## src/rtl/pic_scan_pkg.sv

```systemverilog
// Shared constants and state encoding for the picture ROM frame scanner.
package pic_scan_pkg;

  localparam int ROW_W  = 240;
  localparam int ROWS   = 320;
  localparam int BEAT_W = 8;
  localparam int BEATS  = ROW_W / BEAT_W;
  localparam int BC_W   = (BEATS > 1) ? $clog2(BEATS) : 1;

  localparam int ROW_LAST  = ROWS - 1;
  localparam int BEAT_LAST = BEATS - 1;

  typedef enum logic [1:0] {
    IDLE,
    FETCH,
    SEND,
    DONE
  } scan_state_t;

endpackage

```

## src/rtl/pic_row_serializer.sv

```systemverilog
// Holds one ROM row and presents it MSB-first, BEAT_W pixels at a time.
module pic_row_serializer #(
  parameter int ROW_W  = pic_scan_pkg::ROW_W,
  parameter int BEAT_W = pic_scan_pkg::BEAT_W
) (
  input  logic              clk,
  input  logic              rst,
  input  logic              load,
  input  logic              shift,
  input  logic [ROW_W-1:0]  din,
  output logic [BEAT_W-1:0] dout
);
  import pic_scan_pkg::*;

  logic [ROW_W-1:0] row_buf;

  // Load a fresh row, or move the next beat up into the MSBs once the current one is taken.
  always_ff @(posedge clk) begin
    if (rst) begin
      row_buf <= '0;
    end else if (load) begin
      row_buf <= din;
    end else if (shift) begin
      row_buf <= {row_buf[ROW_W-BEAT_W-1:0], {BEAT_W{1'b0}}};
    end
  end

  assign dout = row_buf[ROW_W-1 -: BEAT_W];

endmodule

```

## src/rtl/pic_scan_ctrl.sv

```systemverilog
// Frame-scan controller: walks the picture ROM row by row with a per-frame
// latched scroll offset and streams each row out as valid/ready beats.
module pic_scan_ctrl #(
  parameter int ROW_W  = pic_scan_pkg::ROW_W,
  parameter int ROWS   = pic_scan_pkg::ROWS,
  parameter int BEAT_W = pic_scan_pkg::BEAT_W
) (
  input  logic              clk,
  input  logic              rst,
  input  logic              start,
  input  logic [8:0]        scroll_in,
  output logic [8:0]        ram_addr,
  output logic [8:0]        ram_offset,
  input  logic [ROW_W-1:0]  ram_q,
  output logic [BEAT_W-1:0] px_data,
  output logic              px_valid,
  input  logic              px_ready,
  output logic              px_sol,
  output logic              px_eol,
  output logic              px_eof,
  output logic              busy,
  output logic              frame_done
);
  import pic_scan_pkg::*;

  localparam int BEATS = ROW_W / BEAT_W;
  localparam int BC_W  = (BEATS > 1) ? $clog2(BEATS) : 1;
  localparam logic [BC_W-1:0] BEAT_LAST = BC_W'(BEATS - 1);
  localparam logic [8:0]      ROW_LAST  = 9'(ROWS - 1);

  scan_state_t     state;
  logic [8:0]      row;
  logic [BC_W-1:0] beat;
  logic [BC_W-1:0] beat_next;
  logic            beat_next_last;
  logic            row_is_last;
  logic            buf_load;
  logic            buf_shift;

  // Next-beat decode shared by the flag updates so eol/eof line up with the beat they mark.
  always_comb begin
    beat_next      = beat + 1'b1;
    beat_next_last = (beat_next == BEAT_LAST);
    row_is_last    = (row == ROW_LAST);
  end

  // The row buffer fills during FETCH and only advances when a non-final beat is accepted.
  assign buf_load  = (state == FETCH);
  assign buf_shift = (state == SEND) && px_ready && (beat != BEAT_LAST);

  pic_row_serializer #(
    .ROW_W  (ROW_W),
    .BEAT_W (BEAT_W)
  ) u_ser (
    .clk   (clk),
    .rst   (rst),
    .load  (buf_load),
    .shift (buf_shift),
    .din   (ram_q),
    .dout  (px_data)
  );

  // Scan FSM: counters, ROM address/offset and all stream flags are registered here together.
  always_ff @(posedge clk) begin
    if (rst) begin
      state      <= IDLE;
      row        <= '0;
      beat       <= '0;
      ram_addr   <= '0;
      ram_offset <= '0;
      px_valid   <= 1'b0;
      px_sol     <= 1'b0;
      px_eol     <= 1'b0;
      px_eof     <= 1'b0;
      busy       <= 1'b0;
      frame_done <= 1'b0;
    end else begin
      case (state)
        IDLE: begin
          frame_done <= 1'b0;
          if (start) begin
            ram_offset <= scroll_in;
            row        <= '0;
            ram_addr   <= '0;
            busy       <= 1'b1;
            state      <= FETCH;
          end
        end

        FETCH: begin
          beat     <= '0;
          px_valid <= 1'b1;
          px_sol   <= 1'b1;
          px_eol   <= (BEAT_LAST == '0);
          px_eof   <= (BEAT_LAST == '0) && row_is_last;
          state    <= SEND;
        end

        SEND: begin
          if (px_ready) begin
            if (beat != BEAT_LAST) begin
              beat   <= beat_next;
              px_sol <= 1'b0;
              px_eol <= beat_next_last;
              px_eof <= beat_next_last && row_is_last;
            end else begin
              px_valid <= 1'b0;
              px_sol   <= 1'b0;
              px_eol   <= 1'b0;
              px_eof   <= 1'b0;
              if (!row_is_last) begin
                row      <= row + 9'd1;
                ram_addr <= row + 9'd1;
                state    <= FETCH;
              end else begin
                frame_done <= 1'b1;
                state      <= DONE;
              end
            end
          end
        end

        DONE: begin
          frame_done <= 1'b0;
          busy       <= 1'b0;
          state      <= IDLE;
        end

        default: begin
          state <= IDLE;
        end
      endcase
    end
  end

endmodule

```

## config.mk

```make
export PLATFORM = ihp-sg13g2
export DESIGN_NAME = pic_scan_ctrl
export DESIGN_NICKNAME = d
export VERILOG_FILES = /design/src/rtl/pic_scan_pkg.sv /design/src/rtl/pic_row_serializer.sv /design/src/rtl/pic_scan_ctrl.sv
export SDC_FILE = /design/constraint.sdc
export NUM_CORES = 1
export LEC_CHECK = 0
export CORE_MARGIN = 35
export CORE_UTILIZATION = 35
export DETAILED_ROUTE_END_ITERATION = 12
export DONT_BUFFER_PORTS = 1
export PLACE_DENSITY = 0.49
export SLEW_MARGIN = 10
export SYNTH_ARGS = -nofsm -noshare
export SYNTH_HDL_FRONTEND = slang
export SYNTH_HIERARCHICAL = 1
export SYNTH_SLANG_ARGS = --single-unit
```

## constraint.sdc

```tcl
create_clock -name clk -period 1.28 [get_ports clk]
set_input_delay 0.128 -clock clk [delete_from_list [all_inputs] [get_ports clk]]
set_output_delay 0.128 -clock clk [all_outputs]
set_load 0.02 [all_outputs]
```

## ihp-sg13g2_excerpts/config.mk

```make
# From ihp-sg13g2/config.mk (excerpt)
# A value set with ?= is a default, which the design's own settings replace.
export DONT_USE_CELLS += \
sg13g2_lgcp_1 \
sg13g2_sighold \
sg13g2_slgcp_1 \
sg13g2_dfrbp_2
export CORE_MARGIN ?= 17.5
export PLACE_DENSITY ?= 0.65
export MIN_ROUTING_LAYER    ?= Metal2
export MAX_ROUTING_LAYER    ?= Metal5
```

## ihp-sg13g2_excerpts/tech.lef

```lef
# From ihp-sg13g2/lef/sg13g2_tech.lef (excerpt)
LAYER Metal1
  TYPE ROUTING ;
  DIRECTION HORIZONTAL ;
  PITCH 0.42 ;
  WIDTH 0.16 ;
END Metal1
LAYER Metal2
  TYPE ROUTING ;
  DIRECTION VERTICAL ;
  PITCH 0.48 ;
  WIDTH 0.20 ;
END Metal2
LAYER Metal3
  TYPE ROUTING ;
  DIRECTION HORIZONTAL ;
  PITCH 0.42 ;
  WIDTH 0.20 ;
END Metal3
LAYER Metal4
  TYPE ROUTING ;
  DIRECTION VERTICAL ;
  PITCH 0.48 ;
  WIDTH 0.20 ;
END Metal4
LAYER Metal5
  TYPE ROUTING ;
  DIRECTION HORIZONTAL ;
  PITCH 0.42 ;
  WIDTH 0.20 ;
END Metal5
# From ihp-sg13g2/lef/sg13g2_stdcell.lef (excerpt)
SITE CoreSite
  CLASS CORE ;
  SIZE 0.48 BY 3.78 ;
END CoreSite
```

## ihp-sg13g2_excerpts/setRC.tcl

```tcl
# From ihp-sg13g2/setRC.tcl (excerpt)
# Resistance in kohm and capacitance in pF, per um of wire. Final timing uses extracted values instead.
set_layer_rc -layer Metal2 -resistance 2.53519E-03 -capacitance 1.69121E-04
set_layer_rc -layer Metal3 -resistance 1.54329E-03 -capacitance 1.82832E-04
set_layer_rc -layer Metal4 -resistance 6.31424E-04 -capacitance 1.66454E-04
set_layer_rc -layer Metal5 -resistance 6.84051E-04 -capacitance 8.57431E-05
set_wire_rc -signal -resistance 2.07259E-03 -capacitance 1.73072E-04
set_wire_rc -clock -resistance 2.48603E-03 -capacitance 1.44812E-04
```

## ihp-sg13g2_excerpts/cells.lib

```liberty
/* Excerpt of the cell library that the flow read, with its values unchanged. Cells: for some kinds
   of gate, the type with the most instances after synthesis of the first run. Some cells of the
   worst setup path after layout of the first run are included. Delay tables are given for some arcs
   of that path. The other tables are samples, cut to their first index points. Everything else is
   left out. */
/* ihp-sg13g2/lib/sg13g2_stdcell_typ_1p20V_25C.lib */
library (sg13g2_stdcell_typ_1p20V_25C) {
  delay_model : table_lookup;
  capacitive_load_unit (1,pf);
  leakage_power_unit : "1pW";
  time_unit : "1ns";
  voltage_unit : "1V";
  input_threshold_pct_fall : 50;
  input_threshold_pct_rise : 50;
  nom_temperature : 25;
  nom_voltage : 1.2;
  output_threshold_pct_fall : 50;
  output_threshold_pct_rise : 50;
  slew_lower_threshold_pct_fall : 20;
  slew_lower_threshold_pct_rise : 20;
  slew_upper_threshold_pct_fall : 80;
  slew_upper_threshold_pct_rise : 80;
  operating_conditions (sg13g2_stdcell_typ_1p20V_25C) {
    process : 1;
    temperature : 25;
    voltage : 1.2;
  }
  power_lut_template (POWER_7x7ds1) {
    variable_1 : input_transition_time;
    variable_2 : total_output_net_capacitance;
  }
  lu_table_template (TIMING_DELAY_7x7ds1) {
    variable_1 : input_net_transition;
    variable_2 : total_output_net_capacitance;
  }
  power_lut_template (passive_POWER_7x1ds1) {
    variable_1 : input_transition_time;
  }
  cell (sg13g2_buf_8) {
    area : 23.5872;
    pin (X) {
      direction : "output";
      function : "A";
      timing () {
        related_pin : "A";
        timing_sense : positive_unate;
        timing_type : combinational;
        cell_rise (TIMING_DELAY_7x7ds1) {
          index_1 ("0.0186, 0.0966, 0.174, 0.3294, 0.6408, 1.263, 2.5074");
          index_2 ("0.001, 0.1872, 0.312, 0.5184, 0.864, 1.44, 2.4");
          values ( \
            "0.0558704, 0.128711, 0.172578, 0.244419, 0.365035, 0.565099, 0.898737", \
            "0.0936785, 0.167695, 0.211413, 0.283443, 0.403843, 0.604508, 0.938082", \
            "0.118276, 0.194256, 0.23788, 0.309986, 0.430223, 0.630608, 0.964049", \
            "0.153844, 0.234287, 0.277558, 0.348997, 0.468887, 0.668695, 1.00243", \
            "0.202884, 0.292883, 0.335451, 0.406911, 0.526009, 0.725633, 1.05896", \
            "0.269509, 0.377137, 0.419155, 0.489546, 0.608051, 0.806617, 1.13888", \
            "0.359444, 0.487487, 0.536873, 0.606497, 0.725066, 0.923544, 1.25452" \
          );
        }
      }
    }
    pin (A) {
      direction : "input";
      capacitance : 0.00856578;
    }
  }
  cell (sg13g2_dfrbpq_1) {
    area : 48.9888;
    cell_leakage_power : 510.516;
    pin (Q) {
      direction : "output";
      function : "IQ";
    }
    pin (CLK) {
      direction : "input";
      capacitance : 0.00276968;
      internal_power () {
        rise_power (passive_POWER_7x1ds1) {
          index_1 ("0.0186, 0.0966");
          values ( \
            "0.0110468, 0.0106605" \
          );
        }
      }
    }
    pin (D) {
      direction : "input";
      capacitance : 0.00141962;
    }
    pin (RESET_B) {
      direction : "input";
      capacitance : 0.00508666;
    }
    ff (IQ,IQN) {
      clear : "RESET_B'";
      clocked_on : "CLK";
      next_state : "D";
    }
  }
  cell (sg13g2_mux2_1) {
    area : 18.144;
    cell_leakage_power : 246.339;
    pin (X) {
      direction : "output";
      function : "(!S*A0)+(S*A1)";
      internal_power () {
        related_pin : "S";
        rise_power (POWER_7x7ds1) {
          index_1 ("0.0186, 0.0966");
          index_2 ("0.001, 0.0234");
          values ( \
            "0.00907677, 0.00945737", \
            "0.00898543, 0.00934673" \
          );
        }
      }
    }
    pin (A0) {
      direction : "input";
      capacitance : 0.00278055;
    }
    pin (A1) {
      direction : "input";
      capacitance : 0.00288461;
    }
    pin (S) {
      direction : "input";
      capacitance : 0.00505031;
    }
  }
  cell (sg13g2_nand2b_1) {
    area : 9.072;
    cell_leakage_power : 128.618;
    pin (Y) {
      direction : "output";
      function : "!(!A_N*B)";
    }
    pin (A_N) {
      direction : "input";
      capacitance : 0.00224218;
    }
    pin (B) {
      direction : "input";
      capacitance : 0.00302537;
    }
  }
  cell (sg13g2_nor2_1) {
    area : 7.2576;
    cell_leakage_power : 82.9235;
    pin (Y) {
      direction : "output";
      function : "!(A+B)";
    }
    pin (A) {
      direction : "input";
      capacitance : 0.00304068;
    }
    pin (B) {
      direction : "input";
      capacitance : 0.00291906;
    }
  }
  cell (sg13g2_nor2_2) {
    area : 10.8864;
    pin (Y) {
      direction : "output";
      function : "!(A+B)";
      timing () {
        related_pin : "A";
        timing_sense : negative_unate;
        timing_type : combinational;
        cell_rise (TIMING_DELAY_7x7ds1) {
          index_1 ("0.0186, 0.0966, 0.174, 0.3294, 0.6408, 1.263, 2.5074");
          index_2 ("0.001, 0.0234, 0.039, 0.0648, 0.108, 0.18, 0.3");
          values ( \
            "0.0393946, 0.106203, 0.15156, 0.226241, 0.351065, 0.55913, 0.905332", \
            "0.0627281, 0.136898, 0.183051, 0.258155, 0.383367, 0.591488, 0.938075", \
            "0.0745904, 0.16073, 0.209575, 0.286174, 0.411712, 0.620061, 0.966714", \
            "0.0886413, 0.198483, 0.254663, 0.338018, 0.468399, 0.678387, 1.02547", \
            "0.103554, 0.253653, 0.325128, 0.424193, 0.570256, 0.792368, 1.14477", \
            "0.12346, 0.326083, 0.422011, 0.551189, 0.728166, 0.984079, 1.36435", \
            "0.151259, 0.4223, 0.551574, 0.725507, 0.961217, 1.27751, 1.72753" \
          );
        }
      }
    }
    pin (A) {
      direction : "input";
      capacitance : 0.00580332;
    }
    pin (B) {
      direction : "input";
      capacitance : 0.00560432;
    }
  }
  cell (sg13g2_o21ai_1) {
    area : 9.072;
    cell_leakage_power : 126.64;
    pin (Y) {
      direction : "output";
      function : "!((A1+A2)*B1)";
      timing () {
        related_pin : "A2";
        timing_sense : negative_unate;
        timing_type : combinational;
        cell_rise (TIMING_DELAY_7x7ds1) {
          index_1 ("0.0186, 0.0966, 0.174, 0.3294, 0.6408, 1.263, 2.5074");
          index_2 ("0.001, 0.0234, 0.039, 0.0648, 0.108, 0.18, 0.3");
          values ( \
            "0.0584838, 0.216364, 0.323736, 0.501108, 0.797254, 1.29094, 2.11355", \
            "0.0878974, 0.251992, 0.359716, 0.537206, 0.834034, 1.32767, 2.1505", \
            "0.108542, 0.286795, 0.394957, 0.572486, 0.869307, 1.3633, 2.186", \
            "0.138326, 0.351492, 0.466028, 0.646014, 0.942668, 1.43697, 2.25916", \
            "0.182284, 0.454787, 0.590403, 0.787454, 1.09313, 1.58775, 2.4096", \
            "0.246029, 0.602823, 0.773941, 1.01491, 1.36082, 1.8818, 2.7062", \
            "0.341258, 0.812032, 1.03885, 1.34698, 1.78162, 2.39048, 3.28783" \
          );
        }
      }
    }
    pin (A1) {
      direction : "input";
      capacitance : 0.00337155;
    }
    pin (A2) {
      direction : "input";
      capacitance : 0.0033406;
    }
    pin (B1) {
      direction : "input";
      capacitance : 0.00320963;
    }
  }
}
```

The excerpt's cells in the synthesized netlist of the first run

Instances and area:

| cell                          | number | area (sq um) |
|---|---|---|
| dfrbpq_1                      | 271    | 13276.0 |
| nor2_1                        | 262    | 1901.5 |
| mux2_1                        | 239    | 4336.4 |
| nand2b_1                      | 237    | 2150.1 |
| o21ai_1                       | 235    | 2131.9 |
| buf_8                         | 7      | 165.1 |
| nor2_2                        | 1      | 10.9 |
| types not in the excerpt (25) | 241    | 2978.9 |
| total                         | 1493   | 26950.8 |

Slew, load and delay along the final worst setup path of the first run

Extracted parasitics: loads include the wires, and delays are computed at the effective capacitance, not at the whole load.

Path type: register to register
Clock arrival at the launching flip-flop: 0.2703 ns

Arcs:

| cell     | pins   | edges      | wire delay to the input (ns) | slew at the input (ns) | fanout | load (pF) | arc delay (ns) |
|---|---|---|---|---|---|---|---|
| dfrbpq_1 | CLK->Q | rise->fall | 0.0000                       | 0.0243                 | 2      | 0.0063    | 0.1699 |
| and2_1   | B->X   | fall->fall | 0.0000                       | 0.0286                 | 2      | 0.0096    | 0.0878 |
| and3_1   | B->X   | fall->fall | 0.0001                       | 0.0395                 | 2      | 0.0108    | 0.1007 |
| nor2_2   | A->Y   | fall->rise | 0.0000                       | 0.0441                 | 2      | 0.0203    | 0.1064 |
| buf_8    | A->X   | rise->rise | 0.0003                       | 0.1111                 | 8      | 0.1226    | 0.1438 |
| buf_16   | A->X   | rise->rise | 0.0064                       | 0.0758                 | 8      | 0.0751    | 0.0977 |
| buf_8    | A->X   | rise->rise | 0.0016                       | 0.0338                 | 5      | 0.0315    | 0.0751 |
| mux2_1   | S->X   | rise->fall | 0.0002                       | 0.0289                 | 1      | 0.0048    | 0.1542 |
| o21ai_1  | A2->Y  | fall->rise | 0.0000                       | 0.0398                 | 1      | 0.0084    | 0.1188 |
| nor2_1   | B->Y   | rise->fall | 0.0002                       | 0.1161                 | 1      | 0.0041    | 0.0575 |

Data arrival time: 1.3913 ns
Data required time: 1.4129 ns
Path slack: 0.0216 ns

==> results of run 1 <==
==> power groups by stage <==
stage / combinational [mW] / clock (mW) / sequential [mW]
global placement: 1.80 / 0 / 12.7
finish: 2.44 / 8.32 / 12.6
CTS: 2.30 / 8.48 / 12.6
detailed placement: 1.82 / 0 / 12.7
global route: 2.67 / 8.79 / 12.6
floorplan: 1.65 / 0 / 12.5
==> repair_timing <==
action	CTS	global route
setup buffers	0	17
gates cloned	0	0
endpoints found under the setup margin	209	233
endpoints found under the hold margin	221	3
gates resized for setup	12	91
pin swaps	1	26
hold buffers	222	1
==> registers in the layout, indices dropped and copies added (netlist names) <==
signal and cells:
busy 1, px_eof 1, px_eol 1, frame_done 1, u_ser/row_buf 240, row 9, px_valid 1, beat 5
state 2, px_sol 1, ram_offset 9
==> final cells by class <==
cell class	instances	area, um2
multi-input combinational	1093	11640
timing repair buffer	433	7036
sequential	271	13280
tie	271	1967
inverter	5	30.84
clock buffer	49	2223
fill	4292	39330
clock inverter	1	5.443
==> kinds of logic after synthesis <==
group / count (synthesis)
DFF: 271
AOI/OAI and AO/OA: 269
other: 2
buffers and inverters: 127
muxes: 239
xor gates and xnor gates: 1
and+or+nand+nor: 584
==> per-stage QoR <==
stage / total power, mW / setup slack (ps) / std cells
final: 23.31 / 21.56 / 2123
after global routing: 24.07 / -101.2 / 2123
after CTS: 23.35 / -13.54 / 2105
after detailed placement: 14.48 / -78.40 / 1833
after global placement: 14.46 / -44.96 / 1833
after floorplan: 14.15 / 0.7860 / 1762
==> critical path: cells and delay by family, from the launching register on <==
family,cells,cell delay [ps]
flops,1,170
compound gates,1,120
mux,1,150
buf+inv,3,320
simple gates,4,360
==> worst paths after layout <==
path,from,cells after the start,slack (ps),end
max,beat[3],9,20,u_ser/row_buf[110]
min,rst,1,-50,u_ser/row_buf[236]
max reg2reg,beat[3],9,20,u_ser/row_buf[110]
min reg2reg,ram_offset[8],2,370,ram_offset[8]
==> cell usage in the layout (no fill, tap or decap) <==
cell type	synthesis	layout
a221oi_1	2	2
nand3_1	16	16
nor2_1	262	261
mux2_1	239	239
o21ai_1	235	235
inv_2	1	2
nor2_2	1	2
a21oi_1	22	22
or3_1	1	1
nor3_1	3	3
nor2b_1	12	12
nand4_1	4	4
nand3b_1	2	2
a21o_2	1	1
xnor2_1	1	1
and2_1	9	9
or2_1	2	2
and3_1	3	3
tiehi	2	271
buf_16	21	78
nor4_1	1	1
nand2b_1	237	236
buf_4	17	17
nand2_1	29	29
buf_1	37	90
buf_8	7	35
nand2b_2	0	1
dfrbpq_1	271	271
dlygate4sd3_1	0	223
nor2b_2	1	1
buf_2	40	39
and4_1	1	1
inv_1	4	4
a22oi_1	9	9
==> routing by layer <==
layer,GRT usage (%),vias to the layer above,wire length [um]
Metal5,0,-,0
Metal4,0.04800,0,525
Metal3,10.91,76,28440
Metal2,15.74,5010,33960
Metal1,-,6223,-
==> flow_summary_export.csv, run 1 <==
group,metric,value,unit
synthesis,syn_area,26950,um2
synthesis,synthMuxAreaShare,16.09,%
placed_design,hpwl,47160,um
worst_setup_path,crit_fanout,8,
floorplanning,initial_core_util,35.69,%
synthesis,synth_area_per_cell,18.05,um2
cells_and_area,final_cell_area,36180,um2
floorplanning,die_area,120800,um2
cells_and_area,finalNetCount,2371,
timing,slew_headroom,74.13,%
synthesis,synthTopCellsByCount,"dfrbpq_1, nor2_1, mux2_1",
synthesis,synth-compound-area-share,9.175,%
timing,fin_hold_ws,-48.38,ps
global_route,grt_pass1_wl,91260,um
clock_network,clk_latency,270,ps
timing,final_hold_viol_count,7,
clock_network,cts-root-buf,"buf_16",
worst_hold_path,hp-class,"in2reg",
global_route,grt_usage,6.566,%
run_status,violations,"hold timing",
timing,fmax,794.6,MHz
pwr,vdd_ir_drop_max,12.21,mV
pwr,total_leakage_power,2751,nW
pwr,power_frac_seq,53.9,%
placed_design,io_buffers,0,
flow_run,cap_violations,0,
detailed_routing,vias,11310,
pwr,power.switching_fraction,16.99,%
worst_setup_path,critPathArrivalTime,1390,ps
detailed_routing,routed_wl,62930,um
global_route,first_global_vias,12240,
pwr,p_clk_share,35.7,%
timing,drv_fanout,0,
pwr,power.density,644.3,nW/um2
detailed_routing,dr.pass1.iters,6,
placed_design,gp_congestion,0.5411,
clock_network,numCtsBuffers,43,
cells_and_area,n_antenna_cell,0,
worst_setup_path,worstSetupPathType,"reg2reg",
placed_design,dpl_cell_area,29230,um2
detailed_routing,drt-wirelength-per-cell,29.64,um
clock_network,cts_buffer_depth,3,
synthesis,netlist_top_cells_area,"dfrbpq_1, mux2_1, nand2b_1",
cells_and_area,postLayoutCoreUtil,47.92,%
synthesis,ys_ff_latch,271,
cells_and_area,syn_to_final_growth,34.25,%
pwr,power.internal,19.35,mW
detailed_routing,drt_iter0_markers,527,
timing,fin_crit,1258,ps
worst_setup_path,end_kind,"register",
worst_setup_path,cp_cell_sequence,"and2_1, and3_1, nor2_2, buf_8, buf_16, buf_8, mux2_1, o21ai_1, nor2_1",
timing,tightest_slew,648.5,ps
clock_network,cts_tree,"done",
cells_and_area,drive_above_1_share,8.290,%
floorplanning,die_h,347.5,um
synthesis,synth_most_common_cell,"dfrbpq_1",
timing,tns,0,ps
global_route,antenna_found_initial,2,
synthesis,ys_types,32,
synthesis,synth_comb_area_leader,"simple AND/OR/NAND/NOR gates",
synthesis,synth_top_area_share,49.26,%
detailed_routing,drc,0,
worst_setup_path,worstPathRequired,1410,ps
floorplanning,core_area,75510,um2
floorplanning,num_rows,72,
worst_setup_path,cp_slowest_stage_delay,170,ps
worst_setup_path,path_common_cell,"buf_8",
synthesis,synth_area_leader_cell,"dfrbpq_1",
timing,setup_viol,0,
synthesis,synth_ff_type,"dfrbpq_1",
pwr,switching_power,3.962,mW
global_route,grt_max_degree,264,
clock_network,clk_transition_reported_paths,30,ps
timing,fin_skew,6.296,ps
floorplanning,pin_count,285,
floorplanning,n_tap_cell,0,
clock_network,cts_sinks,271,
synthesis,synth-simple-area-share,17.85,%
clock_network,cts_max_level,3,
synthesis,synth_xor_area_share,0.05386,%
worst_setup_path,crit_slowest_cell,"dfrbpq_1",
global_route,globalRouteOverflowTotal,0,
synthesis,syn_inst,1493,
detailed_routing,postRouteAntennaNets,0,
synthesis,synth_seq_area_share,49.26,%
run_status,outcome,"finished with violations",
timing,fin_crit_sh,98.32,%
detailed_routing,via_per_inst,5.327,
pwr,comb_power_share,10.5,%
synthesis,ys_warn_count,4,
worst_setup_path,crit_path_start_kind,"register",
timing,maxSlewViolCount,0,
timing,rsz0062_at_grt,"true",
floorplanning,die_width,347.5,um
Power figures use the tool's default switching activity.
==> run 2, diff against run 1 <==
--- a/config.mk
+++ b/config.mk
@@ -5,11 +5,13 @@
 export SDC_FILE = /design/constraint.sdc
 export NUM_CORES = 1
 export LEC_CHECK = 0
+export CELL_PAD_IN_SITES_DETAIL_PLACEMENT = 1
+export CELL_PAD_IN_SITES_GLOBAL_PLACEMENT = 1
 export CORE_MARGIN = 35
 export CORE_UTILIZATION = 35
 export DETAILED_ROUTE_END_ITERATION = 12
 export DONT_BUFFER_PORTS = 1
-export PLACE_DENSITY = 0.49
+export PLACE_DENSITY = 0.59
 export SLEW_MARGIN = 10
 export SYNTH_ARGS = -nofsm -noshare
 export SYNTH_HDL_FRONTEND = slang
==> flow_summary_export.csv, run 2 (synthesized netlist as in run 1, its figures left out) <==
group,metric,value,unit
clock_network,cts_max_level,3,
detailed_routing,postRouteAntennaNets,0,
pwr,total_leakage_power,2567,nW
run_status,violations,"hold timing, setup timing",
floorplanning,pin_count,285,
clock_network,cts_buffer_depth,3,
global_route,first_global_vias,12660,
detailed_routing,vias,11370,
clock_network,clk_latency,270,ps
cells_and_area,largest_reg_flops,240,
placed_design,dpl.cell_count,1834,
detailed_routing,drt_iter0_markers,507,
floorplanning,die_width,347.5,um
worst_setup_path,worstPathRequired,1430,ps
floorplanning,die_h,347.5,um
timing,fin_skew,3.646,ps
floorplanning,core_area,75510,um2
cells_and_area,largest-register,"u_ser/row_buf",
worst_setup_path,crit_path_start_kind,"register",
detailed_routing,metal2Wirelength,37360,um
floorplanning,n_tap_cell,0,
detailed_routing,dr.pass1.iters,4,
timing,fin_hold_ws,-54.78,ps
timing,setup_slack,-47.71,ps
floorplanning,initial_core_util,35.69,%
pwr,finalPower,23.50,mW
global_route,antenna_found_initial,1,
run_status,outcome,"finished with violations",
placed_design,io_buffers,0,
cells_and_area,largest_registers,"u_ser/row_buf x240, ram_offset x9, row x9",
detailed_routing,routed-wl-metal3,28910,um
clock_network,numCtsBuffers,43,
worst_setup_path,crit_fanout,8,
timing,final_hold_viol_count,98,
detailed_routing,via_per_inst,5.375,
detailed_routing,wl_metal4,250,um
timing,fmax,753.2,MHz
flow_run,cap_violations,0,
floorplanning,die_area,120800,um2
global_route,globalRouteOverflowTotal,0,
timing,fin_crit,1328,ps
cells_and_area,final_cell_mix,"dfrbpq_1, tiehi, nor2_1",
placed_design,gp_congestion,0.5422,
clock_network,clk_transition_reported_paths,20,ps
timing,drv_fanout,0,
timing,maxSlewViolCount,0,
timing,setup_viol,14,
cells_and_area,drive_above_1_share,9.405,%
pwr,vdd_ir_drop_max,18.16,mV
worst_hold_path,hp-class,"in2reg",
cells_and_area,nFillCells,4797,
clock_network,cts-root-buf,"buf_16",
worst_setup_path,end_kind,"register",
detailed_routing,drt-wirelength-per-cell,31.44,um
floorplanning,num_rows,72,
global_route,grt_usage,6.986,%
global_route,grt_pass1_wl,97430,um
cells_and_area,fin_cells,2116,
cells_and_area,syn_to_final_growth,36.29,%
clock_network,cts_sinks,271,
timing,fin_crit_sh,103.7,%
placed_design,hpwl,49190,um
detailed_routing,routed_wl,66520,um
timing,slew_headroom,90.61,%
global_route,grt_max_degree,265,
clock_network,cts_tree,"done",
timing,tightest_slew,235.4,ps
pwr,power.density,639.8,nW/um2
worst_setup_path,worstSetupPathType,"reg2reg",
timing,rsz0062_at_grt,"true",
cells_and_area,n_antenna_cell,0,
worst_setup_path,critPathArrivalTime,1480,ps
detailed_routing,drc,0,
cells_and_area,finalNetCount,2364,
## run 2: cell types whose count changed in the layout (fill, tap and decap cells not counted), moves of 2 or more
cell	before	now
inv_2	2	0
buf_1	90	71
buf_4	17	4
dlygate4sd3_1	223	210
buf_8	35	64
buf_16	78	87
## run 2: final timing paths
path                            startpoint                  to  slack [ps]  depth (start not counted)
worst min-delay path                   rst  u_ser/row_buf[235]         -50                          1
worst max-delay path              state[0]  u_ser/row_buf[235]         -50                          9
worst min register to register      row[1]              row[1]         350                          2
worst max register to register    state[0]  u_ser/row_buf[235]         -50                          9
## run 2: layout make-up
type                            count  area, um2  share of cell area [%]
Clock buffer                       49       2223                   6.051
Clock inverter                      1      5.443                 0.01482
Inverter                            5      32.66                 0.08891
Multi-Input combinational cell   1093      11640                   31.69
Sequential cell                   271      13280                   36.14
Tie cell                          271       1967                   5.354
Timing Repair Buffer              426       7590                   20.66
## run 2: repair_timing
item                                    in CTS  in global routing
endpoints found under the setup margin     216                228
hold buffers                               209                  1
hold endpoints to repair                   206                  2
resized for setup                           30                 51
setup buffers                                5                 20
pin swaps                                    5                 30
## run 2: routing by layer
metal,global-route usage [%],vias to the layer above,part of all wire (%)
Metal3,11.28,57,43
Metal4,0,2,0.38
Metal5,0,-,0.0090
Metal2,17.22,5088,56
Metal1,-,6227,-
## run 2: power breakdown
group / total (mW) / switching, mW / internal [mW]
clock: 8.34 / 2.77 / 5.57
sequential: 12.6 / 0.281 / 12.3
combinational: 2.61 / 0.982 / 1.62
## run 2: critical path: stages, from the launching register on
cell and delay (ps):
dfrbpq_1 170, nand3b_1 180, nor2_2 120, buf_2 120, buf_16 90, buf_8 90, buf_16 80, mux2_1 160
o21ai_1 120, nor2_1 70
## run 2: per-stage QoR
stage | cell area (um2) | worst slack (ps) | TNS, ps | utilization [%]
2_1_floorplan | 28900 | 0.7860 | 0 | -
3_3_place_gp | 29860 | -91.14 | -6221 | 39.54
3_5_place_dp | 29890 | -325.4 | -18760 | 39.58
4_1_cts | 35830 | -45.80 | -2092 | 47.45
5_1_grt | 36730 | -172.2 | -21660 | 48.65
6_report | 36730 | -47.71 | -145.0 | 48.65
==> run 3, diff against run 2 <==
==> constraint.sdc (replaced) <==
create_clock -name clk -period 1.1 [get_ports clk]
set_input_delay 0.11 -clock clk [delete_from_list [all_inputs] [get_ports clk]]
set_output_delay 0.11 -clock clk [all_outputs]
set_load 0.02 [all_outputs]
==> flow_summary_export.csv, run 3 (synthesized netlist as in run 1, its figures left out) <==
group,metric,value,unit
clock_network,clk_latency,270,ps
timing,tightest_slew,263.7,ps
clock_network,cts_sinks,271,
detailed_routing,drt-wirelength-per-cell,31.35,um
floorplanning,num_rows,72,
timing,maxSlewViolCount,0,
cells_and_area,largest-register,"u_ser/row_buf",
floorplanning,core_area,75510,um2
cells_and_area,n_antenna_cell,0,
detailed_routing,drt_iter0_markers,416,
cells_and_area,syn_to_final_growth,39.99,%
floorplanning,die_h,347.5,um
timing,fin_hold_ws,-62.03,ps
detailed_routing,metal2Wirelength,38020,um
global_route,grt_max_degree,268,
detailed_routing,dr.pass1.iters,4,
pwr,finalPower,27.50,mW
worst_setup_path,critPathArrivalTime,1420,ps
detailed_routing,postRouteAntennaNets,0,
cells_and_area,multi_input_comb_area,11670,um2
global_route,antenna_found_initial,0,
placed_design,hpwl,49730,um
run_status,violations,"hold timing, setup timing",
cells_and_area,fin_cells,2176,
run_status,outcome,"finished with violations",
flow_run,cap_violations,0,
pwr,total_leakage_power,2516,nW
clock_network,cts_buffer_depth,3,
floorplanning,pin_count,285,
worst_setup_path,crit_path_start_kind,"register",
cells_and_area,regArea,13290,um2
placed_design,dpl_cell_area,29960,um2
clock_network,cts-root-buf,"buf_16",
worst_setup_path,crit_fanout,8,
worst_setup_path,end_kind,"register",
global_route,grt_pass1_wl,99750,um
cells_and_area,largest_reg_flops,240,
detailed_routing,top_layer,"Metal4",
cells_and_area,largest_registers,"u_ser/row_buf x240, ram_offset x9, row x9",
timing,rsz0062_at_grt,"true",
detailed_routing,routed-wl-metal3,29980,um
timing,drv_fanout,0,
floorplanning,initial_core_util,35.69,%
cells_and_area,final_cell_mix,"tiehi, dfrbpq_1, nor2_1",
placed_design,gp_congestion,0.5455,
cells_and_area,nFillCells,4812,
detailed_routing,drc,0,
timing,setup_slack,-169.9,ps
timing,final_hold_viol_count,56,
timing,slew_headroom,89.48,%
placed_design,dpl.cell_count,1849,
placed_design,io_buffers,0,
cells_and_area,final_cell_area,37730,um2
cells_and_area,drive_above_1_share,10.34,%
timing,fin_skew,5.247,ps
floorplanning,die_area,120800,um2
timing,fmax,787.5,MHz
detailed_routing,routed_wl,68230,um
clock_network,numCtsBuffers,43,
worst_setup_path,worstPathRequired,1250,ps
worst_hold_path,hp-class,"in2reg",
clock_network,cts_max_level,3,
detailed_routing,wl_metal4,226,um
worst_setup_path,worstSetupPathType,"reg2reg",
global_route,globalRouteOverflowTotal,0,
timing,setup_viol,246,
clock_network,clk_transition_reported_paths,20,ps
timing,fin_crit,1270,ps
floorplanning,n_tap_cell,0,
timing,fin_crit_sh,115.4,%
global_route,grt_usage,7.128,%
pwr,vdd_ir_drop_max,21.07,mV
detailed_routing,vias,11690,
pwr,power.density,728.8,nW/um2
cells_and_area,final_common_cell,"tiehi",
global_route,first_global_vias,12960,
clock_network,cts_tree,"done",
detailed_routing,via_per_inst,5.370,
floorplanning,die_width,347.5,um
cells_and_area,finalNetCount,2424,
## run 3: per-layer routing
| layer | up-vias | GRT usage (%) |
|---|---|---|
| Metal2 | 5284 | 17.68 |
| Metal1 | 6343 | - |
| Metal4 | 0 | 0 |
| Metal5 | - | 0 |
| Metal3 | 58 | 11.41 |
## run 3: stage by stage
stage | hold WS (ps) | TNS, ps | setup WS (ps) | utilization (%)
floorplan | 215.8 | -21270 | -108.0 | -
global placement | 222.1 | -22680 | -145.0 | 39.67
detailed placement | 225.4 | -30580 | -371.0 | 39.68
CTS | -6.370 | -28690 | -175.8 | 48.63
global route | 12.27 | -52930 | -291.5 | 49.97
finish | -62.03 | -24000 | -169.9 | 49.97
## run 3: path summary, 6_finish.rpt
kind | depth (start not counted) | from | endpoint | slack, ps
max | 9 | state[1] | u_ser/row_buf[147] | -170
max reg2reg | 9 | state[1] | u_ser/row_buf[147] | -170
min | 1 | rst | busy | -60
min reg2reg | 2 | ram_offset[5] | ram_offset[5] | 370
## run 3: area by class of cell
| type | instances | area share, % |
|---|---|---|
| Clock buffer | 49 | 5.891 |
| Clock inverter | 1 | 0.01443 |
| Inverter | 5 | 0.08175 |
| Multi-Input combinational cell | 1093 | 30.94 |
| Sequential cell | 271 | 35.22 |
| Tie cell | 271 | 5.213 |
| Timing Repair Buffer | 486 | 22.64 |
## run 3: worst max-delay path: stages, from the launching register on
cell and delay [ps]:
dfrbpq_2 190, nand3b_1 130, nor2_2 140, buf_8 150
buf_16 90, buf_16 70, buf_1 70, mux2_1 160
o21ai_1 100, nor2_1 50
## run 3: power by group
part | internal [mW] | switching (mW) | total, mW
combinational | 2.00 | 1.18 | 3.18
sequential | 14.3 | 0.327 | 14.6
clock | 6.48 | 3.22 | 9.70
total | 22.8 | 4.73 | 27.5
## run 3: what timing repair did
action | 4_1_cts | 5_1_grt
cloned | 0 | 0
pin swaps | 21 | 43
setup buffers | 10 | 28
endpoints found under the hold margin | 238 | 1
endpoints found under the setup margin | 250 | 264
hold buffers | 238 | 3
resized for setup | 58 | 73
